This run uses the ASAP7 PDK with modified .lib files. The gates' delay, capacitance and power values were changed, so the results differ from those of the original ASAP7. The other PDK files (.lef, .gds, wire RC) are unchanged.

[src/rtl/uart_baud_gen_pkg.sv]
// uart_baud_pkg: shared types and elaboration-time helpers for the baud
// generator. Holds the run-time rate table and the phase-increment function
// used to build the per-rate accumulator step at elaboration.
package uart_baud_pkg;

  localparam int SEL_W = 3;

  typedef logic [SEL_W-1:0] baud_sel_t;

  localparam int unsigned BAUD_RATES [0:7] = '{
    2400, 4800, 9600, 19200, 38400, 57600, 115200, 230400
  };

  // round(rate * os * 2^acc_w / freq); only ever evaluated on constants.
  function automatic longint unsigned baud_inc(
    input longint unsigned rate,
    input longint unsigned os,
    input int              acc_w,
    input longint unsigned freq
  );
    longint unsigned num;
    num = (rate * os) << acc_w;
    return (num + freq / 2) / freq;
  endfunction

endpackage

[src/rtl/uart_baud_gen_if.sv]
// uart_baud_gen_if: control and tick bundle between a UART and its baud
// generator.
//   master: drives en, restart, baud_sel; receives the ticks.
//   slave : the generator; drives rx_tick, tx_tick, os_idx, baud_level.
interface uart_baud_gen_if #(
  parameter int OVERSAMPLE = 16
);
  import uart_baud_pkg::*;

  localparam int OS_W = $clog2(OVERSAMPLE);

  logic            en;
  logic            restart;
  baud_sel_t       baud_sel;
  logic            rx_tick;
  logic            tx_tick;
  logic [OS_W-1:0] os_idx;
  logic            baud_level;

  modport master (
    output en, restart, baud_sel,
    input  rx_tick, tx_tick, os_idx, baud_level
  );

  modport slave (
    input  en, restart, baud_sel,
    output rx_tick, tx_tick, os_idx, baud_level
  );

endinterface

[src/rtl/uart_baud_gen_phase_acc.sv]
// baud_phase_acc: ACC_W-bit fractional phase accumulator.
//   clk, arst_n : clock, async active-low reset
//   clr         : synchronous clear to phase 0 (wins over en)
//   en          : advance by inc this cycle
//   inc         : phase step
//   carry       : combinational overflow of this cycle's add (0 when
//                 cleared or disabled)
module baud_phase_acc #(
  parameter int ACC_W = 24
) (
  input  logic             clk,
  input  logic             arst_n,
  input  logic             clr,
  input  logic             en,
  input  logic [ACC_W-1:0] inc,
  output logic             carry
);

  logic [ACC_W-1:0] acc_q;
  logic [ACC_W-1:0] acc_d;
  logic [ACC_W:0]   sum;

  always_comb begin
    sum   = {1'b0, acc_q} + {1'b0, inc};
    acc_d = acc_q;
    carry = 1'b0;
    if (clr) begin
      acc_d = '0;
    end else if (en) begin
      acc_d = sum[ACC_W-1:0];
      carry = sum[ACC_W];
    end
  end

  always_ff @(posedge clk or negedge arst_n) begin
    if (!arst_n) acc_q <= '0;
    else         acc_q <= acc_d;
  end

endmodule

[src/rtl/uart_baud_gen.sv]
// uart_baud_gen: fractional baud-rate generator with oversampled rx tick.
//   clk, arst_n : clock, async active-low reset
//   bus (slave) : en, restart, baud_sel in; rx_tick, tx_tick, os_idx,
//                 baud_level out (all registered)
// A rate change is treated exactly like a restart so the first bit at the
// new rate always starts from phase 0.
module uart_baud_gen
  import uart_baud_pkg::*;
#(
  parameter int CLK_FREQ   = 50_000_000,
  parameter int OVERSAMPLE = 16,
  parameter int ACC_W      = 24
) (
  input  logic           clk,
  input  logic           arst_n,
  uart_baud_gen_if.slave bus
);

  localparam int              OS_W    = $clog2(OVERSAMPLE);
  localparam logic [OS_W-1:0] OS_LAST = OS_W'(OVERSAMPLE - 1);

  logic [ACC_W-1:0] inc_tbl [0:(2**SEL_W)-1];

  for (genvar g = 0; g < 2**SEL_W; g++) begin : g_inc
    localparam longint unsigned INC_V =
      baud_inc(64'(BAUD_RATES[g]), 64'(OVERSAMPLE), ACC_W, 64'(CLK_FREQ));
    assign inc_tbl[g] = INC_V[ACC_W-1:0];
  end

  baud_sel_t       sel_q, sel_d;
  logic [OS_W-1:0] os_idx_q, os_idx_d;
  logic            rx_tick_q, rx_tick_d;
  logic            tx_tick_q, tx_tick_d;
  logic            baud_level_q, baud_level_d;

  logic restart_w;
  logic carry;

  assign restart_w = bus.restart || (bus.baud_sel != sel_q);

  baud_phase_acc #(
    .ACC_W (ACC_W)
  ) u_acc (
    .clk    (clk),
    .arst_n (arst_n),
    .clr    (restart_w),
    .en     (bus.en),
    .inc    (inc_tbl[sel_q]),
    .carry  (carry)
  );

  always_comb begin
    sel_d        = sel_q;
    os_idx_d     = os_idx_q;
    rx_tick_d    = 1'b0;
    tx_tick_d    = 1'b0;
    baud_level_d = baud_level_q;
    if (restart_w) begin
      sel_d    = bus.baud_sel;
      os_idx_d = '0;
    end else if (bus.en && carry) begin
      rx_tick_d = 1'b1;
      os_idx_d  = os_idx_q + 1'b1;  // power-of-two OVERSAMPLE wraps naturally
      if (os_idx_q == OS_LAST) begin
        tx_tick_d    = 1'b1;
        baud_level_d = ~baud_level_q;
      end
    end
  end

  always_ff @(posedge clk or negedge arst_n) begin
    if (!arst_n) begin
      sel_q        <= '0;
      os_idx_q     <= '0;
      rx_tick_q    <= 1'b0;
      tx_tick_q    <= 1'b0;
      baud_level_q <= 1'b0;
    end else begin
      sel_q        <= sel_d;
      os_idx_q     <= os_idx_d;
      rx_tick_q    <= rx_tick_d;
      tx_tick_q    <= tx_tick_d;
      baud_level_q <= baud_level_d;
    end
  end

  assign bus.rx_tick    = rx_tick_q;
  assign bus.tx_tick    = tx_tick_q;
  assign bus.os_idx     = os_idx_q;
  assign bus.baud_level = baud_level_q;

endmodule
[src/flat_wrapper.sv]
// flat-port wrapper written by rule: the top's interface ports become plain ports
module uart_baud_gen_flat import uart_baud_pkg::*;
#(
  parameter int CLK_FREQ   = 50_000_000,
  parameter int OVERSAMPLE = 16,
  parameter int ACC_W      = 24
)
  (clk, arst_n, bus_en, bus_restart, bus_baud_sel, bus_rx_tick, bus_tx_tick, bus_os_idx, bus_baud_level);
  uart_baud_gen_if #(.OVERSAMPLE(OVERSAMPLE)) bus_i ();
  input  logic clk;
  input  logic arst_n;
  input wire logic [$bits(bus_i.en)-1:0] bus_en;
  input wire logic [$bits(bus_i.restart)-1:0] bus_restart;
  input wire logic [$bits(bus_i.baud_sel)-1:0] bus_baud_sel;
  output wire logic [$bits(bus_i.rx_tick)-1:0] bus_rx_tick;
  output wire logic [$bits(bus_i.tx_tick)-1:0] bus_tx_tick;
  output wire logic [$bits(bus_i.os_idx)-1:0] bus_os_idx;
  output wire logic [$bits(bus_i.baud_level)-1:0] bus_baud_level;
  assign bus_i.en = bus_en;
  assign bus_i.restart = bus_restart;
  assign bus_i.baud_sel = bus_baud_sel;
  assign bus_rx_tick = bus_i.rx_tick;
  assign bus_tx_tick = bus_i.tx_tick;
  assign bus_os_idx = bus_i.os_idx;
  assign bus_baud_level = bus_i.baud_level;
  uart_baud_gen #(.CLK_FREQ(CLK_FREQ), .OVERSAMPLE(OVERSAMPLE), .ACC_W(ACC_W)) u_core (.clk(clk), .arst_n(arst_n), .bus(bus_i));
endmodule
[config.mk]
export PLATFORM = asap7
export DESIGN_NAME = uart_baud_gen_flat
export DESIGN_NICKNAME = d
export VERILOG_FILES = /design/src/rtl/uart_baud_gen_pkg.sv /design/src/rtl/uart_baud_gen_if.sv /design/src/rtl/uart_baud_gen_phase_acc.sv /design/src/rtl/uart_baud_gen.sv /design/src/flat_wrapper.sv
export SDC_FILE = /design/constraint.sdc
export NUM_CORES = 1
export LEC_CHECK = 0
export BUFFER_PORTS_ARGS = -buffer_cell BUFx2_ASAP7_75t_R
export CORE_UTILIZATION = 40
export CORNER = TC
export CTS_BUF_LIST = BUFx8_ASAP7_75t_R
export DETAILED_ROUTE_END_ITERATION = 8
export GPL_TIMING_DRIVEN = 0
export HOLD_SLACK_MARGIN = 3.0
export PLACE_DENSITY_LB_ADDON = 0.3
export SLEW_MARGIN = 25
export SYNTH_ARGS = -nofsm -noshare
export SYNTH_HDL_FRONTEND = slang
export SYNTH_SLANG_ARGS = --single-unit
export TC_NLDM_LIB_FILES = /design/modified/asap7sc7p5t_AO_RVT_TT_nldm_211120.lib /design/modified/asap7sc7p5t_INVBUF_RVT_TT_nldm_220122.lib /design/modified/asap7sc7p5t_OA_RVT_TT_nldm_211120.lib /design/modified/asap7sc7p5t_SIMPLE_RVT_TT_nldm_211120.lib /design/modified/asap7sc7p5t_SEQ_RVT_TT_nldm_220123.lib
[constraint.sdc]
# times in ps, capacitances in fF
create_clock -name clk -period 1760 [get_ports clk]
set_input_delay 88 -clock clk [delete_from_list [all_inputs] [get_ports clk]]
set_output_delay 88 -clock clk [all_outputs]
set_load 5 [all_outputs]
[asap7_excerpts/config.mk]
# Excerpt of asap7/config.mk
# A value set with ?= is a default, which the design's own settings replace.
export DONT_USE_CELLS          = *x1p*_ASAP7* *xp*_ASAP7*
export DONT_USE_CELLS          += SDF* ICG*
export IO_PLACER_H             ?= M4
export IO_PLACER_V             ?= M5
export MIN_ROUTING_LAYER       ?= M2
export MIN_CLK_ROUTING_LAYER   ?= M4
export MAX_ROUTING_LAYER       ?= M7
[asap7_excerpts/tech.lef]
# Excerpt of asap7/lef/asap7_tech_1x_201209.lef
LAYER M1
  TYPE ROUTING ;
  DIRECTION VERTICAL ;
  PITCH 0.036 ;
  WIDTH 0.018 ;
END M1
LAYER M2
  TYPE ROUTING ;
  DIRECTION HORIZONTAL ;
  WIDTH 0.018 ;
  PITCH 0.045 0.036 ;
END M2
LAYER M3
  TYPE ROUTING ;
  DIRECTION VERTICAL ;
  PITCH 0.036 ;
  WIDTH 0.018 ;
END M3
LAYER M4
  TYPE ROUTING ;
  DIRECTION HORIZONTAL ;
  PITCH 0.048 ;
  WIDTH 0.024 ;
END M4
LAYER M5
  TYPE ROUTING ;
  DIRECTION VERTICAL ;
  PITCH 0.048 ;
  WIDTH 0.024 ;
END M5
LAYER M6
  TYPE ROUTING ;
  DIRECTION HORIZONTAL ;
  PITCH 0.064 ;
  WIDTH 0.032 ;
END M6
LAYER M7
  TYPE ROUTING ;
  DIRECTION VERTICAL ;
  PITCH 0.064 ;
  WIDTH 0.032 ;
  TYPE ROUTING ;
  DIRECTION VERTICAL ;
END M7
# Excerpt of asap7/lef/asap7sc7p5t_28_R_1x_220121a.lef
SITE asap7sc7p5t
  CLASS CORE ;
  SIZE 0.054 BY 0.270 ;
END asap7sc7p5t
[asap7_excerpts/setRC.tcl]
# Excerpt of asap7/setRC.tcl
# kohm/um and fF/um, for estimates until the routed wires are extracted.
set_layer_rc -layer M2 -resistance 4.62311E-02 -capacitance 1.84542E-01
set_layer_rc -layer M3 -resistance 3.63251E-02 -capacitance 1.53955E-01
set_layer_rc -layer M4 -resistance 2.03083E-02 -capacitance 1.89434E-01
set_layer_rc -layer M5 -resistance 1.93005E-02 -capacitance 1.71593E-01
set_layer_rc -layer M6 -resistance 1.18619E-02 -capacitance 1.76146E-01
set_layer_rc -layer M7 -resistance 1.25311E-02 -capacitance 1.47030E-01
set_wire_rc -signal -resistance 3.23151E-02 -capacitance 1.73323E-01
set_wire_rc -clock -resistance 5.13971E-02 -capacitance 1.44549E-01
[asap7_excerpts/modified/cells.lib]
/* modified .lib (not the original values) */
/* Excerpt of the modified library that the flow read. It holds, for a selection of cell families,
   the type with the most total area after synthesis. It also covers part of the worst setup path
   after synthesis. Delay tables are given for some arcs of that path, cut to the rows and columns
   near its slews and loads. Where several tables fit an arc's edges, the slowest sets its delay;
   tables that set no delay on this path are left out. Further tables are examples, with their first
   few index points only. Units and nominal conditions, the same in each file, are given once. Other
   cells, attributes and tables are omitted. */
/* /design/modified/asap7sc7p5t_AO_RVT_TT_nldm_211120.lib (modified) */
library (asap7sc7p5t_AO_RVT_TT_nldm_211120) {
  delay_model : table_lookup;
  capacitive_load_unit (1,ff);
  leakage_power_unit : "1pW";
  time_unit : "1ps";
  voltage_unit : "1V";
  nom_voltage : 0.7;
  lu_table_template (delay_template_7x7_x1) {
    variable_1 : input_net_transition;
    variable_2 : total_output_net_capacitance;
  }
  cell (AO211x2_ASAP7_75t_R) {
    area : 0.23328;
    pin (Y) {
      direction : output;
      function : "(A1 * A2) + (B) + (C)";
      max_capacitance : 92.16;
      timing () {
        related_pin : "A2";
        timing_sense : positive_unate;
        timing_type : combinational;
        cell_fall (delay_template_7x7_x1) {
          index_1 ("10, 20");
          index_2 ("2.88, 5.76");
          values ( \
            "26.6983, 32.0238", \
            "28.7284, 34.0591" \
          );
        }
      }
    }
    pin (A1) {
      direction : input;
      capacitance : 1.24842;
      rise_capacitance : 1.22782;
      fall_capacitance : 1.24842;
    }
    pin (A2) {
      direction : input;
      capacitance : 1.1763;
      rise_capacitance : 1.16581;
      fall_capacitance : 1.1763;
    }
    pin (B) {
      direction : input;
      capacitance : 1.13178;
      rise_capacitance : 1.11288;
      fall_capacitance : 1.13178;
    }
    pin (C) {
      direction : input;
      capacitance : 1.18662;
      rise_capacitance : 1.18662;
      fall_capacitance : 1.1841;
    }
  }
  cell (AO21x1_ASAP7_75t_R) {
    area : 0.08748;
    leakage_power () {
      value : 71.5865;
    }
    pin (Y) {
      direction : output;
      function : "(A1 * A2) + (B)";
      max_capacitance : 46.08;
    }
    pin (A1) {
      direction : input;
      capacitance : 0.767314;
      rise_capacitance : 0.767314;
      fall_capacitance : 0.755521;
    }
    pin (A2) {
      direction : input;
      capacitance : 0.786628;
      rise_capacitance : 0.786628;
      fall_capacitance : 0.786062;
    }
    pin (B) {
      direction : input;
      capacitance : 0.787617;
      rise_capacitance : 0.779024;
      fall_capacitance : 0.787617;
    }
  }
}
/* /design/modified/asap7sc7p5t_INVBUF_RVT_TT_nldm_220122.lib (modified) */
library (asap7sc7p5t_INVBUF_RVT_TT_nldm_211120) {
  lu_table_template (delay_template_7x7_x1) {
    variable_1 : input_net_transition;
    variable_2 : total_output_net_capacitance;
  }
  cell (BUFx2_ASAP7_75t_R) {
    area : 0.0729;
    leakage_power () {
      value : 126.876;
    }
    pin (Y) {
      direction : output;
      function : "A";
      max_capacitance : 92.16;
      timing () {
        related_pin : "A";
        timing_sense : positive_unate;
        timing_type : combinational;
        cell_rise (delay_template_7x7_x1) {
          index_1 ("10, 20");
          index_2 ("5.76, 11.52");
          values ( \
            "25.5428, 35.8996", \
            "28.3816, 38.7359" \
          );
        }
      }
    }
    pin (A) {
      direction : input;
      capacitance : 0.635792;
      rise_capacitance : 0.635792;
      fall_capacitance : 0.635734;
    }
  }
  cell (INVx1_ASAP7_75t_R) {
    area : 0.04374;
    leakage_power () {
      value : 42.4618;
    }
    pin (Y) {
      direction : output;
      function : "!A";
      max_capacitance : 46.08;
      timing () {
        related_pin : "A";
        timing_sense : negative_unate;
        timing_type : combinational;
        cell_fall (delay_template_7x7_x1) {
          index_1 ("40, 80");
          index_2 ("1.44, 2.88");
          values ( \
            "26.021, 35.8915", \
            "34.6281, 48.467" \
          );
        }
      }
    }
    pin (A) {
      direction : input;
      capacitance : 0.849301;
      rise_capacitance : 0.849301;
      fall_capacitance : 0.848916;
    }
  }
}
/* /design/modified/asap7sc7p5t_OA_RVT_TT_nldm_211120.lib (modified) */
library (asap7sc7p5t_OA_RVT_TT_nldm_211120) {
  lu_table_template (delay_template_7x7_x1) {
    variable_1 : input_net_transition;
    variable_2 : total_output_net_capacitance;
  }
  power_lut_template (power_template_7x7_x1) {
    variable_1 : input_transition_time;
    variable_2 : total_output_net_capacitance;
  }
  cell (OA21x2_ASAP7_75t_R) {
    area : 0.10206;
    leakage_power () {
      value : 167.153;
    }
    pin (Y) {
      direction : output;
      function : "(A1 * B) + (A2 * B)";
      max_capacitance : 92.16;
      timing () {
        related_pin : "A2";
        timing_sense : positive_unate;
        timing_type : combinational;
        cell_fall (delay_template_7x7_x1) {
          index_1 ("40, 80, 160");
          index_2 ("1.44, 2.88");
          values ( \
            "30.511, 33.611", \
            "38.2069, 41.4978", \
            "48.985, 52.5208" \
          );
        }
      }
      internal_power () {
        related_pin : "B";
        when : "(!A1 * A2)";
        rise_power (power_template_7x7_x1) {
          index_1 ("5, 10, 20");
          index_2 ("1.44, 2.88");
          values ( \
            "0.175065, 0.183525", \
            "0.171332, 0.179537", \
            "0.167115, 0.170913" \
          );
        }
      }
    }
    pin (A1) {
      direction : input;
      capacitance : 0.54359;
      rise_capacitance : 0.536202;
      fall_capacitance : 0.54359;
    }
    pin (A2) {
      direction : input;
      capacitance : 0.573193;
      rise_capacitance : 0.572246;
      fall_capacitance : 0.573193;
    }
    pin (B) {
      direction : input;
      capacitance : 0.561201;
      rise_capacitance : 0.561201;
      fall_capacitance : 0.553809;
    }
  }
}
/* /design/modified/asap7sc7p5t_SIMPLE_RVT_TT_nldm_211120.lib (modified) */
library (asap7sc7p5t_SIMPLE_RVT_TT_nldm_211120) {
  lu_table_template (delay_template_7x7_x1) {
    variable_1 : input_net_transition;
    variable_2 : total_output_net_capacitance;
  }
  power_lut_template (power_template_7x7_x1) {
    variable_1 : input_transition_time;
    variable_2 : total_output_net_capacitance;
  }
  cell (AND3x1_ASAP7_75t_R) {
    area : 0.08748;
    leakage_power () {
      value : 112.851;
    }
    pin (Y) {
      direction : output;
      function : "(A * B * C)";
      max_capacitance : 46.08;
    }
    pin (A) {
      direction : input;
      capacitance : 0.560267;
      rise_capacitance : 0.559647;
      fall_capacitance : 0.560267;
    }
    pin (B) {
      direction : input;
      capacitance : 0.525364;
      rise_capacitance : 0.525364;
      fall_capacitance : 0.514046;
    }
    pin (C) {
      direction : input;
      capacitance : 0.524675;
      rise_capacitance : 0.524675;
      fall_capacitance : 0.512313;
    }
  }
  cell (AND5x2_ASAP7_75t_R) {
    area : 0.2916;
    pin (Y) {
      direction : output;
      function : "(A * B * C * D * E)";
      max_capacitance : 368.64;
      timing () {
        related_pin : "E";
        timing_sense : positive_unate;
        timing_type : combinational;
        cell_rise (delay_template_7x7_x1) {
          index_1 ("10, 20, 40, 80, 160");
          index_2 ("5.76, 11.52");
          values ( \
            "76.7338, 96.5521", \
            "79.5903, 99.4099", \
            "84.1564, 103.964", \
            "90.8179, 110.834", \
            "99.6638, 119.97" \
          );
        }
      }
    }
    pin (A) {
      direction : input;
      capacitance : 0.947544;
      rise_capacitance : 0.941982;
      fall_capacitance : 0.947544;
    }
    pin (B) {
      direction : input;
      capacitance : 0.901522;
      rise_capacitance : 0.901522;
      fall_capacitance : 0.869089;
    }
    pin (C) {
      direction : input;
      capacitance : 0.928927;
      rise_capacitance : 0.928927;
      fall_capacitance : 0.895869;
    }
    pin (D) {
      direction : input;
      capacitance : 0.900237;
      rise_capacitance : 0.900237;
      fall_capacitance : 0.861346;
    }
    pin (E) {
      direction : input;
      capacitance : 0.888187;
      rise_capacitance : 0.888187;
      fall_capacitance : 0.850818;
    }
  }
  cell (FAx1_ASAP7_75t_R) {
    area : 0.20412;
    pin (CON) {
      direction : output;
      function : "(!A * !B) + (!A * !CI) + (!B * !CI)";
      max_capacitance : 46.08;
      timing () {
        related_pin : "CI";
        timing_sense : negative_unate;
        timing_type : combinational;
        when : "(!A * B)";
        cell_rise (delay_template_7x7_x1) {
          index_1 ("10, 20");
          index_2 ("0.72, 1.44");
          values ( \
            "25.0904, 32.347", \
            "28.8629, 36.2285" \
          );
        }
      }
    }
    pin (SN) {
      direction : output;
      function : "(A * B * !CI) + (A * !B * CI) + (!A * B * CI) + (!A * !B * !CI)";
      max_capacitance : 46.08;
    }
    pin (A) {
      direction : input;
      capacitance : 2.50294;
      rise_capacitance : 2.49791;
      fall_capacitance : 2.50294;
    }
    pin (B) {
      direction : input;
      capacitance : 2.73549;
      rise_capacitance : 2.73433;
      fall_capacitance : 2.73549;
    }
    pin (CI) {
      direction : input;
      capacitance : 2.04741;
      rise_capacitance : 2.04445;
      fall_capacitance : 2.04741;
    }
  }
  cell (MAJx2_ASAP7_75t_R) {
    area : 0.13122;
    leakage_power () {
      value : 173.044;
    }
    pin (Y) {
      direction : output;
      function : "(A * B) + (A * C) + (B * C)";
      max_capacitance : 92.16;
    }
    pin (A) {
      direction : input;
      capacitance : 0.818737;
      rise_capacitance : 0.818238;
      fall_capacitance : 0.818737;
    }
    pin (B) {
      direction : input;
      capacitance : 1.54496;
      rise_capacitance : 1.53271;
      fall_capacitance : 1.54496;
    }
    pin (C) {
      direction : input;
      capacitance : 1.31384;
      rise_capacitance : 1.31384;
      fall_capacitance : 1.3127;
    }
  }
  cell (NAND2x1_ASAP7_75t_R) {
    area : 0.08748;
    leakage_power () {
      value : 74.8131;
    }
    pin (Y) {
      direction : output;
      function : "(!A) + (!B)";
      max_capacitance : 46.08;
      timing () {
        related_pin : "B";
        timing_sense : negative_unate;
        timing_type : combinational;
        cell_fall (delay_template_7x7_x1) {
          index_1 ("10, 20, 40, 80");
          index_2 ("0.72, 1.44, 2.88");
          values ( \
            "9.12098, 11.5074, 16.1442", \
            "11.4417, 14.6819, 19.8752", \
            "14.4521, 18.9271, 25.9472", \
            "17.8988, 23.9544, 33.6228" \
          );
        }
      }
    }
    pin (A) {
      direction : input;
      capacitance : 0.980281;
      rise_capacitance : 0.980281;
      fall_capacitance : 0.944431;
    }
    pin (B) {
      direction : input;
      capacitance : 0.980428;
      rise_capacitance : 0.978955;
      fall_capacitance : 0.980428;
    }
  }
  cell (NOR2x1_ASAP7_75t_R) {
    area : 0.08748;
    leakage_power () {
      value : 65.6502;
    }
    pin (Y) {
      direction : output;
      function : "(!A * !B)";
      max_capacitance : 46.08;
      timing () {
        related_pin : "A";
        timing_sense : negative_unate;
        timing_type : combinational;
        cell_rise (delay_template_7x7_x1) {
          index_1 ("5, 10, 20");
          index_2 ("0.72, 1.44");
          values ( \
            "10.3507, 13.4797", \
            "12.0276, 15.1813", \
            "14.69, 18.1993" \
          );
        }
      }
    }
    pin (A) {
      direction : input;
      capacitance : 1.15156;
      rise_capacitance : 1.1083;
      fall_capacitance : 1.15156;
    }
    pin (B) {
      direction : input;
      capacitance : 1.16976;
      rise_capacitance : 1.16976;
      fall_capacitance : 1.16692;
    }
  }
  cell (OR2x2_ASAP7_75t_R) {
    area : 0.08748;
    pin (Y) {
      direction : output;
      function : "(A) + (B)";
      max_capacitance : 92.16;
      timing () {
        related_pin : "B";
        timing_sense : positive_unate;
        timing_type : combinational;
        cell_fall (delay_template_7x7_x1) {
          index_1 ("20, 40, 80");
          index_2 ("1.44, 2.88, 5.76");
          values ( \
            "32.2396, 36.2804, 43.0055", \
            "39.254, 43.3554, 50.1147", \
            "49.1529, 53.4375, 60.4102" \
          );
        }
      }
    }
    pin (A) {
      direction : input;
      capacitance : 0.658732;
      rise_capacitance : 0.644095;
      fall_capacitance : 0.658732;
    }
    pin (B) {
      direction : input;
      capacitance : 0.676993;
      rise_capacitance : 0.676993;
      fall_capacitance : 0.675427;
    }
  }
  cell (OR3x1_ASAP7_75t_R) {
    area : 0.08748;
    leakage_power () {
      value : 71.1263;
    }
    pin (Y) {
      direction : output;
      function : "(A) + (B) + (C)";
      max_capacitance : 46.08;
    }
    pin (A) {
      direction : input;
      capacitance : 0.768962;
      rise_capacitance : 0.768962;
      fall_capacitance : 0.766236;
    }
    pin (B) {
      direction : input;
      capacitance : 0.718981;
      rise_capacitance : 0.704266;
      fall_capacitance : 0.718981;
    }
    pin (C) {
      direction : input;
      capacitance : 0.719352;
      rise_capacitance : 0.703265;
      fall_capacitance : 0.719352;
    }
  }
  cell (TIEHIx1_ASAP7_75t_R) {
    area : 0.04374;
    leakage_power () {
      value : 0.868065;
    }
    pin (H) {
      direction : output;
      function : "1";
    }
  }
  cell (XNOR2x2_ASAP7_75t_R) {
    area : 0.16038;
    leakage_power () {
      value : 224.71;
    }
    pin (Y) {
      direction : output;
      function : "(A * B) + (!A * !B)";
      max_capacitance : 92.16;
      timing () {
        related_pin : "B";
        timing_sense : negative_unate;
        timing_type : combinational;
        when : "!A";
        cell_fall (delay_template_7x7_x1) {
          index_1 ("20, 40, 80");
          index_2 ("1.44, 2.88, 5.76");
          values ( \
            "60.7987, 66.594, 76.0365", \
            "67.0373, 72.8249, 82.2598", \
            "75.9878, 81.7336, 91.1396" \
          );
        }
      }
      internal_power () {
        related_pin : "B";
        when : "!A";
        rise_power (power_template_7x7_x1) {
          index_1 ("5, 10, 20");
          index_2 ("1.44, 2.88");
          values ( \
            "0.568042, 0.577134", \
            "0.563449, 0.572164", \
            "0.556686, 0.565401" \
          );
        }
      }
    }
    pin (A) {
      direction : input;
      capacitance : 1.27418;
      rise_capacitance : 1.26859;
      fall_capacitance : 1.27418;
    }
    pin (B) {
      direction : input;
      capacitance : 1.23186;
      rise_capacitance : 1.23186;
      fall_capacitance : 1.09486;
    }
  }
}
/* /design/modified/asap7sc7p5t_SEQ_RVT_TT_nldm_220123.lib (modified) */
library (asap7sc7p5t_SEQ_RVT_TT_nldm_220123) {
  lu_table_template (delay_template_7x7) {
    variable_1 : input_net_transition;
    variable_2 : total_output_net_capacitance;
  }
  power_lut_template (passive_power_template_7x1) {
    variable_1 : input_transition_time;
  }
  cell (DFFASRHQNx1_ASAP7_75t_R) {
    area : 0.37908;
    leakage_power () {
      value : 176.019;
    }
    pin (QN) {
      direction : output;
      function : "IQN";
      max_capacitance : 46.08;
      timing () {
        related_pin : "CLK";
        timing_sense : non_unate;
        timing_type : rising_edge;
        cell_rise (delay_template_7x7) {
          index_1 ("5, 10");
          index_2 ("2.88, 5.76");
          values ( \
            "85.8021, 104.423", \
            "88.0841, 106.707" \
          );
        }
      }
    }
    pin (CLK) {
      direction : input;
      capacitance : 0.472157;
      rise_capacitance : 0.472157;
      fall_capacitance : 0.470318;
      internal_power () {
        when : "(!D * !RESETN * !SETN * !QN)";
        rise_power (passive_power_template_7x1) {
          index_1 ("5, 10, 20");
          values ( \
            "0.38717, 0.382957, 0.375881" \
          );
        }
      }
    }
    pin (D) {
      direction : input;
      capacitance : 0.572913;
      rise_capacitance : 0.572913;
      fall_capacitance : 0.56993;
    }
    pin (RESETN) {
      direction : input;
      capacitance : 0.754586;
      rise_capacitance : 0.754586;
      fall_capacitance : 0.75207;
    }
    pin (SETN) {
      direction : input;
      capacitance : 1.10104;
      rise_capacitance : 1.09878;
      fall_capacitance : 1.10104;
    }
    ff (IQN,IQNN) {
      clear : "!SETN";
      clocked_on : "CLK";
      next_state : "!D";
      preset : "!RESETN";
    }
  }
}
# results with the modified .lib
# The excerpt's cells in the synthesized netlist
# synth_cells_by_type
cell_type	count	total_area_um2
DFFASRHQNx1	34	12.889
XNOR2x2	23	3.689
OA21x2	32	3.266
AO21x1	36	3.149
NAND2x1	27	2.362
BUFx2	31	2.260
AND3x1	25	2.187
OR3x1	23	2.012
OR2x2	15	1.312
INVx1	27	1.181
NOR2x1	9	0.787
AND5x2	2	0.583
AO211x2	2	0.467
MAJx2	3	0.394
FAx1	1	0.204
TIEHIx1	1	0.044
other types (28)	152	19.187
total	443	55.973

# Cell delays on the worst setup path before layout
# No wires, ideal clock.
# synth_launch
path_type	reg-to-reg
launch_clock_arrival_ps	0.0
# synth_path_arcs
cell_type	arc	edges	input_slew_ps	fanout	load_cap_fF	cell_delay_ps
DFFASRHQNx1	CLK to QN	rise to rise	0.0	2	3.06	84.7
BUFx6f	A to Y	rise to rise	53.9	10	9.99	29.5
BUFx2	A to Y	rise to rise	18.0	10	7.94	31.7
NAND2x1	B to Y	rise to fall	34.5	3	1.90	19.9
INVx1	A to Y	fall to rise	23.6	3	4.95	44.7
XNOR2x2	B to Y	rise to fall	68.4	3	2.33	77.0
OR2x2	B to Y	fall to fall	24.9	1	2.05	35.7
FAx1	CI to CON	fall to rise	17.1	1	0.85	29.1
INVx1	A to Y	rise to fall	56.6	3	2.63	39.1
OA21x2	A2 to Y	fall to fall	44.1	1	0.79	29.9
AO21x1	B to Y	fall to fall	9.6	2	1.68	24.1
AO211x2	A2 to Y	fall to fall	15.1	4	3.57	29.0
AOI221x1	A1 to Y	fall to rise	16.8	3	2.89	27.7
AOI211x1	A1 to Y	rise to fall	45.2	4	3.36	36.5
OAI22x1	A2 to Y	fall to rise	51.8	3	2.74	28.7
AND5x2	E to Y	rise to rise	43.3	3	2.25	72.6
AND5x2	E to Y	rise to rise	30.9	1	0.57	64.2
# synth_path_end
arrival_ps	704.0
required_time_ps	1723.1
setup_slack_ps	1019.1

# results with the modified .lib
==> metrics <==
combinational share of power 35.8%; CTS tree done; final net count 504; first-pass detailed-route iteration total 4; top-area cell type share of the netlist area 23.0%; Switch Pwr 22.0 µW; initial DRC count 114; DR vias/cell 7.60; synth top area cells DFFASRHQNx1, XNOR2x2, OA21x2; Bufs and invs on worst path 4; Peak VDD IR 0.298 mV; Final Max Tran Viols 0; clk buf depth 2; internal reg-to-reg setup slack 955 ps; period utilization 45.7%; Final Non-Filler Cells just under 600; Sw Share 35.2%; die width around 14 µm; min Tclk post-route 805 ps; Synth Instances 443; total CTS buffers 5; cts hold-fix bufs 0; area of the mapped netlist roughly 56 µm²; Crit path arrival time a little over 800 ps; Post-route DRC 0; Final HPWL DP roughly 970 µm; gpl congestion about 0.6; Fin Setup TNS 0 ps; maxcap violations 0; Slowest-stage cell, CP DFFASRHQNx1; Initial Util 41.0%; unrepaired setup endpoints after global routing no; DP Worst Slack ~950 ps; skew final ~2.9 ps; number of vias in the routed layout 4422; WS Path Type flop to flop; dpl cells 575; WL M3 659 µm; critical path launch point type flop; H-tree levels 2; CTS clk-pin slew, worst paths around 14 ps; Cell Rows 43; post-synthesis sequential area ratio between 20% and 30%; Tot GR Track Use 8.29%; endpoints failing hold 0; WL/cell 2.24 µm; layout cell share with drive strength beyond 1 approximately 40%; dominant synthesized flop cell DFFASRHQNx1; yosys warns 1; M2 WL 515 µm; Slew headroom roughly 56%; clock power share 31.7%; CP top delay family simple AND/OR/NAND/NOR gates; pin count of the biggest net entering global routing 35; Sink Count 34; # port buffers 13; peak per-stage delay on the critical path 92 ps; Clk Latency, worst-skew pair 45 ps; critical path fanouts, max 10; Worst EP required 1779 ps; CTS root buf BUFx8; WL final 1300 µm; crit-path cells BUFx6f -> BUFx2 -> NAND2x1 -> INVx1 -> XNOR2x2 -> OR2x2 -> FAx1 -> INVx1 -> OA21x2 -> AO21x1 -> AO211x2 -> AOI221x1 -> AOI211x1 -> OAI22x1 -> AND5x2 -> AND5x2; slew of the pin with the lowest slew margin 142 ps; postcts setup bufs 0; first-pass GRT wire length 2030 µm; Hold Path Class input pin to asynchronous set/reset pin; status completed; final worst slack 955 ps; Detail Route Antenna Nets 0; die height 13.8 µm; post-synth top area cell DFFASRHQNx1; Critical Path End Type flop; FFs w/ async S/R, synth 100%; PwrDens slightly above 1000 nW/µm²; core area about 140 µm²; Netlist cell types 44; internal power just over 40 µW; Layout area overhead 10.7%; Leak 41.9 nW; syn_area_per_cell between 0.1 and 0.15 µm²; FMAX 1240 MHz; CTS resizes 0; Flop pwr share 32.4%; final setup violation count 0; M4 WL 102 µm; #FFs+latches synth 34; number of global-route vias before repair 3918; io pins 14; n_diodes 0; GRT overflow 0; die area 191 µm²
## kinds of logic after synthesis
group           count (synthesis)  synth area share (%)
simple gates                  147                  24.9
compound gates                144                  29.9
buf+inv                        68                  7.97
xor+xnor                       45                  13.1
flops                          34                  23.0
fa+ha+maj                       4                  1.07
other cells                     1                0.0781
## flip-flops by register name, indices dropped and copies added, names as in the netlist
signal                 flops
u_core.bus.rx_tick         1
u_core.bus.baud_level      1
u_core.u_acc.acc_q        24
u_core.bus.tx_tick         1
u_core.bus.os_idx          4
u_core.sel_q               3
## cell usage after synthesis, types with 3 or more instances
| library cell | number |
|---|---|
| OR5x1 | 3 |
| OAI21x1 | 20 |
| NOR2x1 | 9 |
| XOR2x2 | 16 |
| DFFASRHQNx1 | 34 |
| INVx2 | 4 |
| OR3x1 | 23 |
| OA22x2 | 4 |
| AND2x2 | 23 |
| BUFx2 | 31 |
| BUFx6f | 4 |
| INVx1 | 27 |
| OA211x2 | 13 |
| OAI22x1 | 4 |
| OR4x1 | 8 |
| AO221x1 | 6 |
| AND4x1 | 6 |
| MAJx2 | 3 |
| AO21x1 | 36 |
| NAND2x1 | 27 |
| XNOR2x1 | 6 |
| XNOR2x2 | 23 |
| AND3x1 | 25 |
| AOI21x1 | 9 |
| AOI211x1 | 5 |
| OA21x2 | 32 |
| OR2x2 | 15 |
| OA33x2 | 3 |
## layout by cell type, fill, tap and decap left out, types with 16 or more instances in the layout
cell type,instances
XNOR2x2,23
AND2x2,23
OA21x2,32
AND3x1,25
TIEHIx1,34
XOR2x2,16
INVx1,27
OAI21x1,20
OR3x1,23
BUFx2,44
DFFASRHQNx1,34
NAND2x1,27
AO21x1,36
## power groups by stage
stage          sequential, mW  combinational, mW  clock (mW)
2_1_floorplan          0.0207             0.0194           0
3_3_place_gp           0.0207             0.0222           0
3_5_place_dp           0.0207             0.0223           0
4_1_cts                0.0203             0.0223      0.0202
5_1_grt                0.0203             0.0233      0.0210
6_report               0.0203             0.0224      0.0199
## metal layers
metal	vias to the layer above	share of wire, %	GRT usage [%]
M6	0	0	0
M5	0	1.8	1.48
M1	1624	-	-
M3	266	51	17.4
M4	29	7.8	1.05
M2	2503	40	20.0
M7	-	0	0
## path summary, 6_finish.rpt
path | from | to | cells after the start
max reg2reg | u_core.sel_q[0]$_DFFE_PN0P_ | u_core.bus.tx_tick$_DFF_PN0_ | 16
min reg2reg | u_core.u_acc.acc_q[20]$_DFFE_PN0P_ | u_core.u_acc.acc_q[20]$_DFFE_PN0P_ | 1
min | arst_n | u_core.u_acc.acc_q[0]$_DFFE_PN0P_ | 1
min in group clk | bus_baud_sel[0] | u_core.sel_q[0]$_DFFE_PN0P_ | 2
max | u_core.sel_q[0]$_DFFE_PN0P_ | u_core.bus.tx_tick$_DFF_PN0_ | 16
max in group asynchronous | arst_n | u_core.u_acc.acc_q[12]$_DFFE_PN0P_ | 1
## cell type report
class,count,area (µm²)
buffer,37,3.05
clock buffer,6,1.05
clock inverter,1,0.0583
fill,757,74.7
inverter,31,1.41
multi-input combinational,340,38.6
sequential,34,12.9
tap,86,2.51
tie,34,1.49
timing repair buffer,13,0.948
## worst reg2reg max path: stages, from the launching register on
cell and delay [ps]:
DFFASRHQNx1 92, BUFx6f 30, BUFx2 36, NAND2x1 28, INVx1 56, XNOR2x2 84, OR2x2 37, FAx1 30
INVx1 42, OA21x2 31, AO21x1 25, AO211x2 31, AOI221x1 34, AOI211x1 48, OAI22x1 35, AND5x2 75
AND5x2 66
## stage by stage
step	area, µm²	utilization, %	hold slack [ps]	power, mW
after floorplan	57.4	-	60.1	0.0401
after global placement	60.9	44.5	86.1	0.0429
after detailed placement	60.9	44.5	86.6	0.0430
after CTS	62.0	45.3	55.2	0.0629
after global routing	62.0	45.3	55.8	0.0646
final	62.0	45.3	52.8	0.0626
Power figures use the tool's default switching activity.
